$ cat src/rtl/iterative_divider_pkg.sv
// -----------------------------------------------------------------------------
// iterative_divider_pkg
// Shared encodings for the RV32M multi-cycle divide unit.
//   DIV_OP_*   : 2-bit function select, equal to funct3[1:0]
//   DIV_IDLE/DIV_RUN/DIV_DONE : controller state encodings
//   op_is_rem / op_is_signed : small decode helpers for the op field
// -----------------------------------------------------------------------------
package iterative_divider_pkg;

    localparam logic [1:0] DIV_OP_DIV  = 2'b00;
    localparam logic [1:0] DIV_OP_DIVU = 2'b01;
    localparam logic [1:0] DIV_OP_REM  = 2'b10;
    localparam logic [1:0] DIV_OP_REMU = 2'b11;

    typedef enum logic [1:0] {
        DIV_IDLE = 2'd0,
        DIV_RUN  = 2'd1,
        DIV_DONE = 2'd2
    } div_state_t;

    // REM / REMU return the remainder, DIV / DIVU the quotient.
    function automatic logic op_is_rem(input logic [1:0] op);
        return (op == DIV_OP_REM) || (op == DIV_OP_REMU);
    endfunction

    // DIV / REM treat operands as two's-complement.
    function automatic logic op_is_signed(input logic [1:0] op);
        return (op == DIV_OP_DIV) || (op == DIV_OP_REM);
    endfunction

endpackage

$ cat src/rtl/iterative_divider_div_step.sv
// -----------------------------------------------------------------------------
// iterative_divider_div_step
// One combinational restoring-division step.
//   rem_in       : current partial remainder (always < divisor, fits WIDTH bits)
//   dividend_bit : next dividend bit shifted in at the LSB
//   divisor      : divisor magnitude
//   rem_out      : partial remainder after the step
//   q_bit        : resolved quotient bit
// -----------------------------------------------------------------------------
module iterative_divider_div_step #(
    parameter int WIDTH = 32
) (
    input  logic [WIDTH-1:0] rem_in,
    input  logic             dividend_bit,
    input  logic [WIDTH-1:0] divisor,
    output logic [WIDTH-1:0] rem_out,
    output logic             q_bit
);

    logic [WIDTH:0] shifted;
    logic [WIDTH:0] trial;

    // Trial subtraction is one bit wider so the borrow lands in trial[WIDTH].
    assign shifted = {rem_in, dividend_bit};
    assign trial   = shifted - {1'b0, divisor};

    // Both the kept difference and the restored value are below the divisor,
    // so dropping the top bit loses nothing.
    always_comb begin
        if (!trial[WIDTH]) begin
            rem_out = trial[WIDTH-1:0];
            q_bit   = 1'b1;
        end else begin
            rem_out = shifted[WIDTH-1:0];
            q_bit   = 1'b0;
        end
    end

endmodule

$ cat src/rtl/iterative_divider.sv
// -----------------------------------------------------------------------------
// iterative_divider
// Multi-cycle RV32M divider (DIV, DIVU, REM, REMU), restoring shift-subtract,
// one quotient bit per clock.
//   clock      : system clock, rising edge
//   reset_n    : asynchronous active-low reset
//   start      : request pulse, accepted when not busy (IDLE or DONE)
//   operation  : funct3[1:0] - 00 DIV, 01 DIVU, 10 REM, 11 REMU
//   operand_a  : dividend, sampled on the accepting edge
//   operand_b  : divisor, sampled on the accepting edge
//   busy       : high while iterating (RUN)
//   done       : one-cycle pulse, result valid in that cycle
//   result     : quotient or remainder, held until the next accepted start
// Optional build macro ITERATIVE_DIVIDER_EARLY_OUT_EN: when |a| < |b| the
// answer is known at accept and RUN is skipped. Results are identical either
// way, only latency changes.
// -----------------------------------------------------------------------------
module iterative_divider
    import iterative_divider_pkg::*;
#(
    parameter int WIDTH = 32
) (
    input  logic             clock,
    input  logic             reset_n,
    input  logic             start,
    input  logic [1:0]       operation,
    input  logic [WIDTH-1:0] operand_a,
    input  logic [WIDTH-1:0] operand_b,
    output logic             busy,
    output logic             done,
    output logic [WIDTH-1:0] result
);

    localparam int               CNT_W   = $clog2(WIDTH + 1);
    localparam logic [WIDTH-1:0] MIN_NEG = {1'b1, {(WIDTH-1){1'b0}}};

    div_state_t       state_reg;
    logic [CNT_W-1:0] counter_reg;
    logic [WIDTH-1:0] rem_reg;
    logic [WIDTH-1:0] dividend_reg;   // dividend bits shift out the top, quotient bits fill the bottom
    logic [WIDTH-1:0] divisor_reg;
    logic             op_rem_reg;
    logic             q_neg_reg;
    logic             r_neg_reg;
    logic             busy_reg;
    logic             done_reg;
    logic [WIDTH-1:0] result_reg;

    // Accept-time decode of the incoming request.
    logic             in_rem;
    logic             in_signed;
    logic             a_neg;
    logic             b_neg;
    logic [WIDTH-1:0] a_mag;
    logic [WIDTH-1:0] b_mag;
    logic             div_zero;
    logic             overflow;
    logic             early_out;

    always_comb begin
        in_rem    = op_is_rem(operation);
        in_signed = op_is_signed(operation);
        a_neg     = in_signed & operand_a[WIDTH-1];
        b_neg     = in_signed & operand_b[WIDTH-1];
        a_mag     = a_neg ? (WIDTH'(0) - operand_a) : operand_a;
        b_mag     = b_neg ? (WIDTH'(0) - operand_b) : operand_b;
        div_zero  = (operand_b == '0);
        overflow  = in_signed && (operand_a == MIN_NEG) && (&operand_b);
`ifdef ITERATIVE_DIVIDER_EARLY_OUT_EN
        early_out = (a_mag < b_mag);
`else
        early_out = 1'b0;
`endif
    end

    // RUN datapath: one restoring step per edge.
    logic [WIDTH-1:0] step_rem;
    logic             step_q;

    iterative_divider_div_step #(
        .WIDTH (WIDTH)
    ) u_div_step (
        .rem_in       (rem_reg),
        .dividend_bit (dividend_reg[WIDTH-1]),
        .divisor      (divisor_reg),
        .rem_out      (step_rem),
        .q_bit        (step_q)
    );

    // Final values as they would stand after the current step; only
    // registered on the last RUN edge.
    logic [WIDTH-1:0] q_full;
    logic [WIDTH-1:0] q_final;
    logic [WIDTH-1:0] r_final;

    always_comb begin
        q_full  = {dividend_reg[WIDTH-2:0], step_q};
        q_final = q_neg_reg ? (WIDTH'(0) - q_full)   : q_full;
        r_final = r_neg_reg ? (WIDTH'(0) - step_rem) : step_rem;
    end

    always_ff @(posedge clock or negedge reset_n) begin
        if (!reset_n) begin
            state_reg    <= DIV_IDLE;
            counter_reg  <= '0;
            rem_reg      <= '0;
            dividend_reg <= '0;
            divisor_reg  <= '0;
            op_rem_reg   <= 1'b0;
            q_neg_reg    <= 1'b0;
            r_neg_reg    <= 1'b0;
            busy_reg     <= 1'b0;
            done_reg     <= 1'b0;
            result_reg   <= '0;
        end else begin
            case (state_reg)
                DIV_IDLE, DIV_DONE: begin
                    if (start) begin
                        op_rem_reg   <= in_rem;
                        q_neg_reg    <= a_neg ^ b_neg;
                        r_neg_reg    <= a_neg;
                        dividend_reg <= a_mag;
                        divisor_reg  <= b_mag;
                        rem_reg      <= '0;
                        if (div_zero) begin
                            result_reg <= in_rem ? operand_a : '1;
                            state_reg  <= DIV_DONE;
                            busy_reg   <= 1'b0;
                            done_reg   <= 1'b1;
                        end else if (overflow) begin
                            result_reg <= in_rem ? '0 : operand_a;
                            state_reg  <= DIV_DONE;
                            busy_reg   <= 1'b0;
                            done_reg   <= 1'b1;
                        end else if (early_out) begin
                            // Quotient is zero and the dividend is already the remainder.
                            result_reg <= in_rem ? operand_a : '0;
                            state_reg  <= DIV_DONE;
                            busy_reg   <= 1'b0;
                            done_reg   <= 1'b1;
                        end else begin
                            counter_reg <= CNT_W'(WIDTH);
                            state_reg   <= DIV_RUN;
                            busy_reg    <= 1'b1;
                            done_reg    <= 1'b0;
                        end
                    end else begin
                        state_reg <= DIV_IDLE;
                        busy_reg  <= 1'b0;
                        done_reg  <= 1'b0;
                    end
                end

                DIV_RUN: begin
                    rem_reg      <= step_rem;
                    dividend_reg <= q_full;
                    counter_reg  <= counter_reg - CNT_W'(1);
                    if (counter_reg == CNT_W'(1)) begin
                        result_reg <= op_rem_reg ? r_final : q_final;
                        state_reg  <= DIV_DONE;
                        busy_reg   <= 1'b0;
                        done_reg   <= 1'b1;
                    end
                end

                default: begin
                    state_reg <= DIV_IDLE;
                    busy_reg  <= 1'b0;
                    done_reg  <= 1'b0;
                end
            endcase
        end
    end

    assign busy   = busy_reg;
    assign done   = done_reg;
    assign result = result_reg;

endmodule

$ cat config.mk
export PLATFORM = asap7
export DESIGN_NAME = iterative_divider
export DESIGN_NICKNAME = d
export VERILOG_FILES = /design/src/rtl/iterative_divider_pkg.sv /design/src/rtl/iterative_divider_div_step.sv /design/src/rtl/iterative_divider.sv
export SDC_FILE = /design/constraint.sdc
export NUM_CORES = 1
export LEC_CHECK = 0
export ABC_AREA = 1
export ABC_CLOCK_PERIOD_IN_PS = 691
export BUFFER_PORTS_ARGS = -buffer_cell BUFx2_ASAP7_75t_R
export CORE_ASPECT_RATIO = 0.7
export CORE_MARGIN = 3
export CORE_UTILIZATION = 30
export CORNER = TC
export CTS_CLUSTER_DIAMETER = 10
export CTS_CLUSTER_SIZE = 14
export DETAILED_ROUTE_END_ITERATION = 12
export GPL_TIMING_DRIVEN = 1
export HOLD_SLACK_MARGIN = 12.0
export PLACE_DENSITY = 0.55
export SLEW_MARGIN = 20
export SYNTH_ARGS = -nofsm -noshare
export SYNTH_HDL_FRONTEND = slang
export SYNTH_HIERARCHICAL = 1
export SYNTH_MINIMUM_KEEP_SIZE = 0
export SYNTH_SLANG_ARGS = --single-unit
$ cat constraint.sdc
# times in ps, capacitances in fF
create_clock -name clock -period 691 [get_ports clock]
set_input_delay 172.75 -clock clock [delete_from_list [all_inputs] [get_ports clock]]
set_output_delay 172.75 -clock clock [all_outputs]
set_load 3 [all_outputs]
==> flow_metrics.py, run 1 <==
metrics = {
    "clock_tree": {
        "cts_tree": "built",
        "numCtsBuffers": 17,
        "clkLatencyLatePin_ps": 85,
        "cts_buffer_depth": 2,
        "cts_hold_buf": 0,
        "clock_sinks": 139,
        "clkTransAtPathRegs_ps": 14,
        "cts_root_buffer": "BUFx8",
        "ctsHtreeMaxLevel": 4,
    },
    "critical_path": {
        "cpPeakStageDelay_ps": 54,
        "slowest_stage": "DFFASRHQNx1",
        "start_kind": "register",
        "crit_fanout": 17,
        "end_kind": "register",
        "worstPathArrival_ps": 729,
        "crit_type": "reg2reg",
        "critical_path_required_ps": 765,
        "path_buf_inv": 5,
        "crit_family": "simple AND/OR/NAND/NOR gates",
    },
    "sta": {
        "fin_crit_sh_pct": 94.8,
        "finalMaxSlewViolations": 0,
        "tightest_slew_ps": 235,
        "fin_skew_ps": 9.31,
        "slew_headroom_pct": 26.6,
        "fmax_mhz": 1530,
        "rsz0062_at_grt": "no",
        "fin_ws_ps": 36.1,
        "setup_violations": 0,
        "finalSetupTns_ps": 0,
        "period_needed_ps": 655,
        "hold_viol": 0,
        "holdWs_ps": 60.5,
    },
    "synth": {
        "yosysWarnings": 33,
        "synth-main-ff-cell": "DFFASRHQNx1",
        "async_flop_share_pct": 100,
        "postSynthAreaPerCell_um2": 0.114,
        "yosys.area.top_type": "DFFASRHQNx1",
        "synth_area_leaders": "DFFASRHQNx1 23%, NOR2x1 10%, AOI21x1 9.5%, OAI21x1 9.1%, NAND2x1 8.4%",
        "ys_types": 37,
        "syn_area_um2": 234,
        "ys_seq_area_share_pct": 22.5,
        "synth_seq_cells": 139,
        "syn_inst": 2044,
        "yosys.area.top_type_share_pct": 22.5,
    },
    "power_and_ir_drop": {
        "intPower_mw": 0.357,
        "combPwrFrac_pct": 12.6,
        "clockPowerShare_pct": 60.2,
        "irDropWorstVdd_mv": 2.00,
        "p_switching_mw": 0.172,
        "switching_share_pct": 32.5,
        "total_leakage_power_nw": 238,
        "p_per_area_nw_per_um2": 2050,
        "p_seq_share_pct": 27.2,
    },
    "detailed_routing": {
        "ant_nets": 0,
        "num_vias": 18800,
        "first_iter_violations": 476,
        "avgViaCountPerCell": 7.60,
        "routedWlPerCell_um": 2.71,
        "drt-total-wl_um": 6690,
        "wl_m2_um": 2950,
        "route.m4.wl_um": 818,
        "firstDrtPassIters": 6,
        "dr_wl_m3_um": 2760,
        "drc_errors": 0,
        "routed.top_layer": "M5",
    },
    "global_routing": {
        "grt_max_degree": 83,
        "grt.total_usage_pct": 6.79,
        "grt_pass1_wl_um": 9710,
        "overflow": 0,
        "grt_pass1_vias": 15900,
    },
    "place": {
        "port_buffers": 102,
        "post-place-ws_ps": 38.0,
        "hpwl_um": 5400,
        "gp_congestion": 0.598,
    },
    "final_layout": {
        "area.growth.synth_to_final_pct": 10.4,
        "drive_above_1_share_pct": 21.2,
        "diodes": 0,
        "final_util_pct": 33.7,
        "fillCellCount": 3766,
        "nets": 2317,
    },
    "die": {
        "die_h_um": 29.4,
        "start_util_pct": 30.6,
        "ios": 103,
        "rows": 85,
        "dieArea_um2": 1160,
        "dieWidth_um": 39.4,
        "coreArea_um2": 765,
    },
    "run_status": {
        "status": "completed",
    },
    "flow_run": {
        "drv_cap": 0,
    },
    "min_path": {
        "hold_path_class": "reg2reg",
    },
}
## per-stage QoR
stage	power [mW]	area (um^2)	instances
after CTS	0.532	257	2467
after global routing	0.546	258	2473
after detailed placement	0.213	249	2435
after global placement	0.213	249	2435
after floorplan	0.189	240	2182
final	0.530	258	2473
## Yosys cell counts (12+ instances only)
master and number:
AO21x1 141, XOR2x2 108, NAND3x1 27, AND4x1 12
DFFASRHQNx1 139, AND3x1 38, BUFx2 88, XNOR2x2 28
AO32x1 56, AND2x2 49, OA21x2 81, INVx1 310
OAI21x1 183, NAND2x1 225, AOI21x1 191, NOR2x1 278
## power groups by stage
stage,sequential (mW),clock [mW],combinational (mW)
after global routing,0.144,0.331,0.0706
after detailed placement,0.147,0,0.0658
after global placement,0.147,0,0.0654
after floorplan,0.147,0,0.0416
final,0.144,0.319,0.0669
after CTS,0.144,0.322,0.0659
## kinds of logic (layout without fill, tap and decap cells)
group	Yosys count	after routing	synth area share (%)
compound gates	668	668	31.3
xor+xnor	136	136	9.33
fa+ha+maj	2	2	0.143
buf+inv	414	492	9.24
flops	139	139	22.5
other cells	1	139	0.0187
simple gates	684	684	27.5
## placed cells by master (no fill, tap or decap), types with 16 or more instances in the layout
master         n
AO32x1        56
AND2x2        49
DFFASRHQNx1  139
OAI21x1      183
BUFx3         36
AO21x1       141
AOI21x1      191
NAND2x1      225
AND3x1        38
NAND3x1       27
INVx1        308
XNOR2x2       28
NOR2x1       278
XOR2x2       108
BUFx16f       16
TIEHIx1      139
OA21x2        81
BUFx2        101
## layer usage
layer  vias to the layer above  GRT usage, %
M4                         124          2.73
M5                           0          1.32
M6                           0             0
M3                        1155          11.4
M2                       10600          17.8
M1                        6921             -
M7                           -             0
## worst paths after layout
| kind | endpoint | from | depth (start not counted) | slack [ps] |
|---|---|---|---|---|
| min | counter_reg[3] | counter_reg[3] | 1 | 61 |
| min reg2reg | counter_reg[3] | counter_reg[3] | 1 | 61 |
| max in group asynchronous | rem_reg[30] | reset_n | 3 | 406 |
| min in group asynchronous | result[5] | reset_n | 1 | 104 |
| max | result[19] | divisor_reg[0] | 25 | 36 |
| max reg2reg | result[19] | divisor_reg[0] | 25 | 36 |
## area by class of cell
type	instances	area, um^2	area share (%)
inverter	315	13.9	5.38
sequential	139	52.7	20.4
tie	139	6.08	2.36
timing repair buffer	145	11.9	4.62
multi-input combinational	1490	159	61.8
clock inverter	13	2.11	0.819
clock buffer	19	5.72	2.21
tap	213	6.21	2.41
## what timing repair did
action	in CTS	in global routing
setup buffers	0	5
setup endpoints to repair	0	1
resized for setup	0	0
No activity file was read; power rests on OpenSTA's default activity.
==> inputs of run 2 (changes only) <==
SYNTH_HIERARCHICAL = not set   (was 1)
SYNTH_MINIMUM_KEEP_SIZE = not set   (was 0)
==> run 2 against run 1 <==
Net effect:
- clock-buffer cell count increased by 5
- hold slack got worse by 4.1 ps
- largest cell class unchanged
- cell count decreased by 6.6%
- critical endpoint unchanged
- global-route usage about the same
==> flow_metrics.py, run 2 <==
metrics = {
    "run_status": {
        "status": "completed",
    },
    "die": {
        "ios": 103,
        "die_h_um": 28.9,
        "dieArea_um2": 1120,
        "rows": 83,
        "coreArea_um2": 731,
        "start_util_pct": 30.6,
        "dieWidth_um": 38.7,
    },
    "clock_tree": {
        "cts_buffer_depth": 2,
        "cts_setup_buffers": 0,
        "ctsHtreeMaxLevel": 4,
        "cts_tree": "built",
        "clock_sinks": 139,
        "ctsResizeCount": 0,
        "cts_root_buffer": "BUFx8",
        "clkTransAtPathRegs_ps": 12,
        "clkLatencyLatePin_ps": 84,
        "numCtsBuffers": 17,
    },
    "synth": {
        "yosysWarnings": 1,
        "synth-main-ff-cell": "DFFASRHQNx1",
        "ys_seq_area_share_pct": 23.5,
        "synth_area_leaders": "DFFASRHQNx1 24%, NOR2x1 8.7%, XOR2x2 8.5%, AOI21x1 8.4%, OAI21x1 7.6%",
        "postSynthAreaPerCell_um2": 0.120,
        "yosys.area.top_type": "DFFASRHQNx1",
        "syn_area_um2": 224,
        "ys_types": 46,
        "syn_inst": 1874,
        "synthTopCellsByCount": "251 x INVx1, 224 x NOR2x1, 171 x NAND2x1, 161 x AOI21x1, 152 x AO21x1",
        "yosys.cell_count.top_type": "INVx1",
        "yosys.area.top_type_share_pct": 23.5,
        "async_flop_share_pct": 100,
        "synth_seq_cells": 139,
    },
    "critical_path": {
        "critical_path_required_ps": 745,
        "r2r_start": "dividend_reg[31]",
        "r2r_slack_ps": 28,
        "cpPeakStageDelay_ps": 70,
        "end_kind": "register",
        "slowest_stage": "DFFASRHQNx1",
        "worstPathArrival_ps": 717,
        "crit_fanout": 20,
        "crit_type": "reg2reg",
        "worstPathCellList": "INVx1 -> NOR2x1 -> FAx1 -> OAI21x1 -> AOI21x1 -> NAND2x1 -> AOI21x1 -> OAI21x1 -> NAND3x2 -> NAND2x2 -> OAI21x1 -> NOR2x1 -> NAND2x1 -> NOR2x1 -> INVx2 -> OAI21x1 -> AOI21x1 -> AOI21x1 -> OAI22x1",
        "timing.rr.end": "result[19]",
        "startpoint": "dividend_reg[31]",
        "start_kind": "register",
        "ff2ff_path_depth": 19,
    },
    "flow_run": {
        "drv_cap": 0,
    },
    "final_layout": {
        "fillCellCount": 3521,
        "area.growth.synth_to_final_pct": 10.7,
        "seq_area_um2": 52.7,
        "diodes": 0,
        "multi_input_area_um2": 152,
        "final_common_cell": "INVx1",
        "final_cell_mix": "249 x INVx1, 224 x NOR2x1, 171 x NAND2x1",
        "nets": 2159,
        "drive_above_1_share_pct": 24.0,
        "stdcell_count": 2309,
    },
    "place": {
        "hpwl_um": 5240,
        "port_buffers": 102,
        "dp_cells": 2275,
        "post-place-ws_ps": -1.43,
        "gp_congestion": 0.604,
    },
    "sta": {
        "fin_ws_ps": 28.1,
        "tightest_slew_ps": 231,
        "fin_skew_ps": 7.19,
        "period_needed_ps": 663,
        "hold_viol": 0,
        "slew_headroom_pct": 27.7,
        "setup_violations": 0,
        "fin_crit_sh_pct": 95.9,
        "holdWs_ps": 56.4,
        "finalSetupTns_ps": 0,
        "finalMaxSlewViolations": 0,
        "rsz0062_at_grt": "no",
        "fmax_mhz": 1510,
    },
    "detailed_routing": {
        "first_iter_violations": 332,
        "num_vias": 17800,
        "drt-total-wl_um": 6450,
        "drc_errors": 0,
        "avgViaCountPerCell": 7.72,
        "routedWlPerCell_um": 2.80,
        "firstDrtPassIters": 4,
        "ant_nets": 0,
    },
    "global_routing": {
        "grt_max_degree": 77,
        "grt_pass1_wl_um": 9400,
        "grt.total_usage_pct": 6.82,
        "grt_pass1_vias": 15200,
        "overflow": 0,
    },
    "min_path": {
        "hold_start": "result[0]",
        "min_delay_path_depth": 1,
        "hold_end": "result[0]",
        "hold_path_class": "reg2reg",
    },
}
-- run 2: how the worst max path moves through the flow --
stage | to | slack [ps] | cells past startpoint
floorplan | result[6] | 99 | 15
global placement | result[6] | 3 | 15
detailed placement | result[6] | -1 | 15
CTS | result[19] | 27 | 19
global route | result[19] | 4 | 19
finish | result[19] | 28 | 19
-- run 2: cells by family after synthesis --
logic type                 synth area share (%)
AOI/OAI and AO/OA                          28.3
and+or+nand+nor                            26.6
buffers and inverters                      8.58
adders and majority gates                  1.85
other                                    0.0195
DFF                                        23.5
xor gates and xnor gates                   11.2
-- run 2: worst max-delay path: cells and delay by family, from the launching register on --
kind                       cells  cell delay (ps)
adders and majority gates      1               51
DFF                            1               70
buffers and inverters          2               39
and+or+nand+nor                7              216
AOI/OAI and AO/OA              9              242
-- run 2: per-layer routing --
layer  GRT usage (%)  wire length [um]
M2              17.8              2840
M3              11.5              2670
M4              2.93               763
M5              1.31               182
M6                 0                 0
M7                 0                 0
-- run 2: cell type report --
class | instances | area share [%]
clock buffers | 24 | 2.62
well taps | 208 | 2.45
repair buffers | 144 | 5.06
inverters | 259 | 4.63
multi-input cells | 1389 | 61.3
tie cells | 139 | 2.45
flip-flops and latches | 139 | 21.2
clock inverters | 7 | 0.265
-- run 2: metrics by stage --
step                      cell area, um^2  utilization [%]
after floorplan                       230                -
after global placement                240             32.8
after detailed placement              240             32.8
after CTS                             247             33.8
after global routing                  248             33.9
final                                 248             33.9
-- run 2: timing repair --
item | in CTS | in global routing
setup endpoints to repair | 0 | 4
hold endpoints to repair | 0 | 0
hold buffers | 0 | 0
Power of run 2 is left out: the tool's default activity adds up to more than one toggle a clock period on the data nets, which glitch-free logic cannot reach.
==> inputs of run 3 (changes only) <==
CTS_BUF_LIST = BUFx4_ASAP7_75t_R BUFx8_ASAP7_75t_R   (was not set)
==> run 3 against run 2 <==
Net effect:
- worst setup slack worse by 4.1 ps
- clock-buffer cell count down 2
- critical endpoint unchanged
- wire length about the same
- cell count unchanged
- critical path type unchanged
- global-route usage about the same
- flip-flop and latch count unchanged
==> flow_metrics.py, run 3 (synthesis results as in run 2) <==
metrics = {
    "clock_tree": {
        "ctsResizeCount": 0,
        "clkTransAtPathRegs_ps": 17,
        "cts_root_buffer": "BUFx8",
        "numCtsBuffers": 17,
        "cts_hold_buf": 0,
        "clock_sinks": 139,
        "ctsHtreeMaxLevel": 4,
        "cts_setup_buffers": 0,
        "cts_tree": "built",
        "cts_buffer_depth": 2,
        "clkLatencyLatePin_ps": 70,
    },
    "sta": {
        "finalMaxSlewViolations": 0,
        "tightest_slew_ps": 231,
        "slew_headroom_pct": 27.9,
        "period_needed_ps": 667,
        "setup_violations": 0,
        "fmax_mhz": 1500,
        "fin_skew_ps": 6.04,
        "rsz0062_at_grt": "no",
        "fin_crit_sh_pct": 96.5,
        "hold_viol": 0,
    },
    "die": {
        "dieArea_um2": 1120,
        "rows": 83,
        "start_util_pct": 30.6,
        "coreArea_um2": 731,
        "die_h_um": 28.9,
        "ios": 103,
        "dieWidth_um": 38.7,
    },
    "detailed_routing": {
        "num_vias": 17700,
        "route.m4.wl_um": 767,
        "dr_wl_m3_um": 2670,
        "routedWlPerCell_um": 2.80,
        "first_iter_violations": 339,
        "avgViaCountPerCell": 7.66,
        "wl_m2_um": 2840,
        "firstDrtPassIters": 4,
        "ant_nets": 0,
        "drt-total-wl_um": 6460,
        "drc_errors": 0,
    },
    "final_layout": {
        "final_common_cell": "INVx1",
        "multi_input_area_um2": 152,
        "diodes": 0,
        "area.growth.synth_to_final_pct": 9.58,
        "nets": 2159,
        "seq_area_um2": 52.7,
        "drive_above_1_share_pct": 24.0,
        "final_cell_mix": "249 x INVx1, 224 x NOR2x1, 171 x NAND2x1",
        "fillCellCount": 3535,
        "final_util_pct": 33.6,
    },
    "critical_path": {
        "end_kind": "register",
        "cpPeakStageDelay_ps": 71,
        "critical_path_required_ps": 736,
        "worstPathArrival_ps": 712,
        "r2r_slack_ps": 24,
        "slowest_stage": "DFFASRHQNx1",
        "crit_fanout": 20,
        "worstPathCellList": "INVx1 -> NOR2x1 -> FAx1 -> OAI21x1 -> AOI21x1 -> NAND2x1 -> AOI21x1 -> OAI21x1 -> NAND3x2 -> NAND2x2 -> OAI21x1 -> NOR2x1 -> NAND2x1 -> NOR2x1 -> INVx2 -> OAI21x1 -> AOI21x1 -> AOI21x1 -> OAI22x1",
        "crit_family": "compound AO/OA/AOI/OAI gates",
        "start_kind": "register",
        "path_buf_inv": 2,
        "crit_type": "reg2reg",
    },
    "run_status": {
        "status": "completed",
    },
    "global_routing": {
        "overflow": 0,
        "grt_max_degree": 77,
        "grt_pass1_wl_um": 9400,
        "grt_pass1_vias": 15200,
        "grt.total_usage_pct": 6.82,
    },
    "flow_run": {
        "drv_cap": 0,
    },
    "place": {
        "port_buffers": 102,
        "gp_congestion": 0.604,
        "hpwl_um": 5240,
    },
    "min_path": {
        "hold_path_class": "reg2reg",
    },
}
==> run 3: routing by layer <==
metal / share of wire [%] / GRT usage (%) / vias up
M6: 0 / 0 / 0
M4: 12 / 2.93 / 101
M5: 2.8 / 1.33 / 2
M2: 44 / 17.8 / 9998
M3: 41 / 11.4 / 1088
M7: 0 / 0 / -
M1: - / - / 6506
==> run 3: final timing paths <==
path                                  startpoint          endpoint  depth (start not counted)
worst max-delay path            dividend_reg[31]        result[19]                         19
worst min-delay path                   result[0]         result[0]                          1
worst max register to register  dividend_reg[31]        result[19]                         19
worst min register to register         result[0]         result[0]                          1
max in group asynchronous                reset_n         q_neg_reg                          3
min in group asynchronous                reset_n  dividend_reg[27]                          2
==> run 3: area by class of cell <==
class	count	area share, %
clock inverter	9	0.315
clock buffer	22	1.54
multi-input combinational	1389	61.9
timing repair buffer	144	5.11
tie	139	2.48
tap	208	2.47
sequential	139	21.5
inverter	259	4.68
==> run 3: per-stage QoR <==
step	hold WS, ps	cells	worst slack [ps]	instance area, um^2	TNS [ps]
finish	56.4	2309	24.0	245	0
global route	58.1	2309	1.61	245	0
CTS	57.0	2306	34.5	244	0
detailed placement	57.3	2275	-1.43	240	-1.77
global placement	56.6	2275	2.65	240	0
floorplan	54.8	2012	99.5	230	0
Power of run 3 is left out for the same reason.
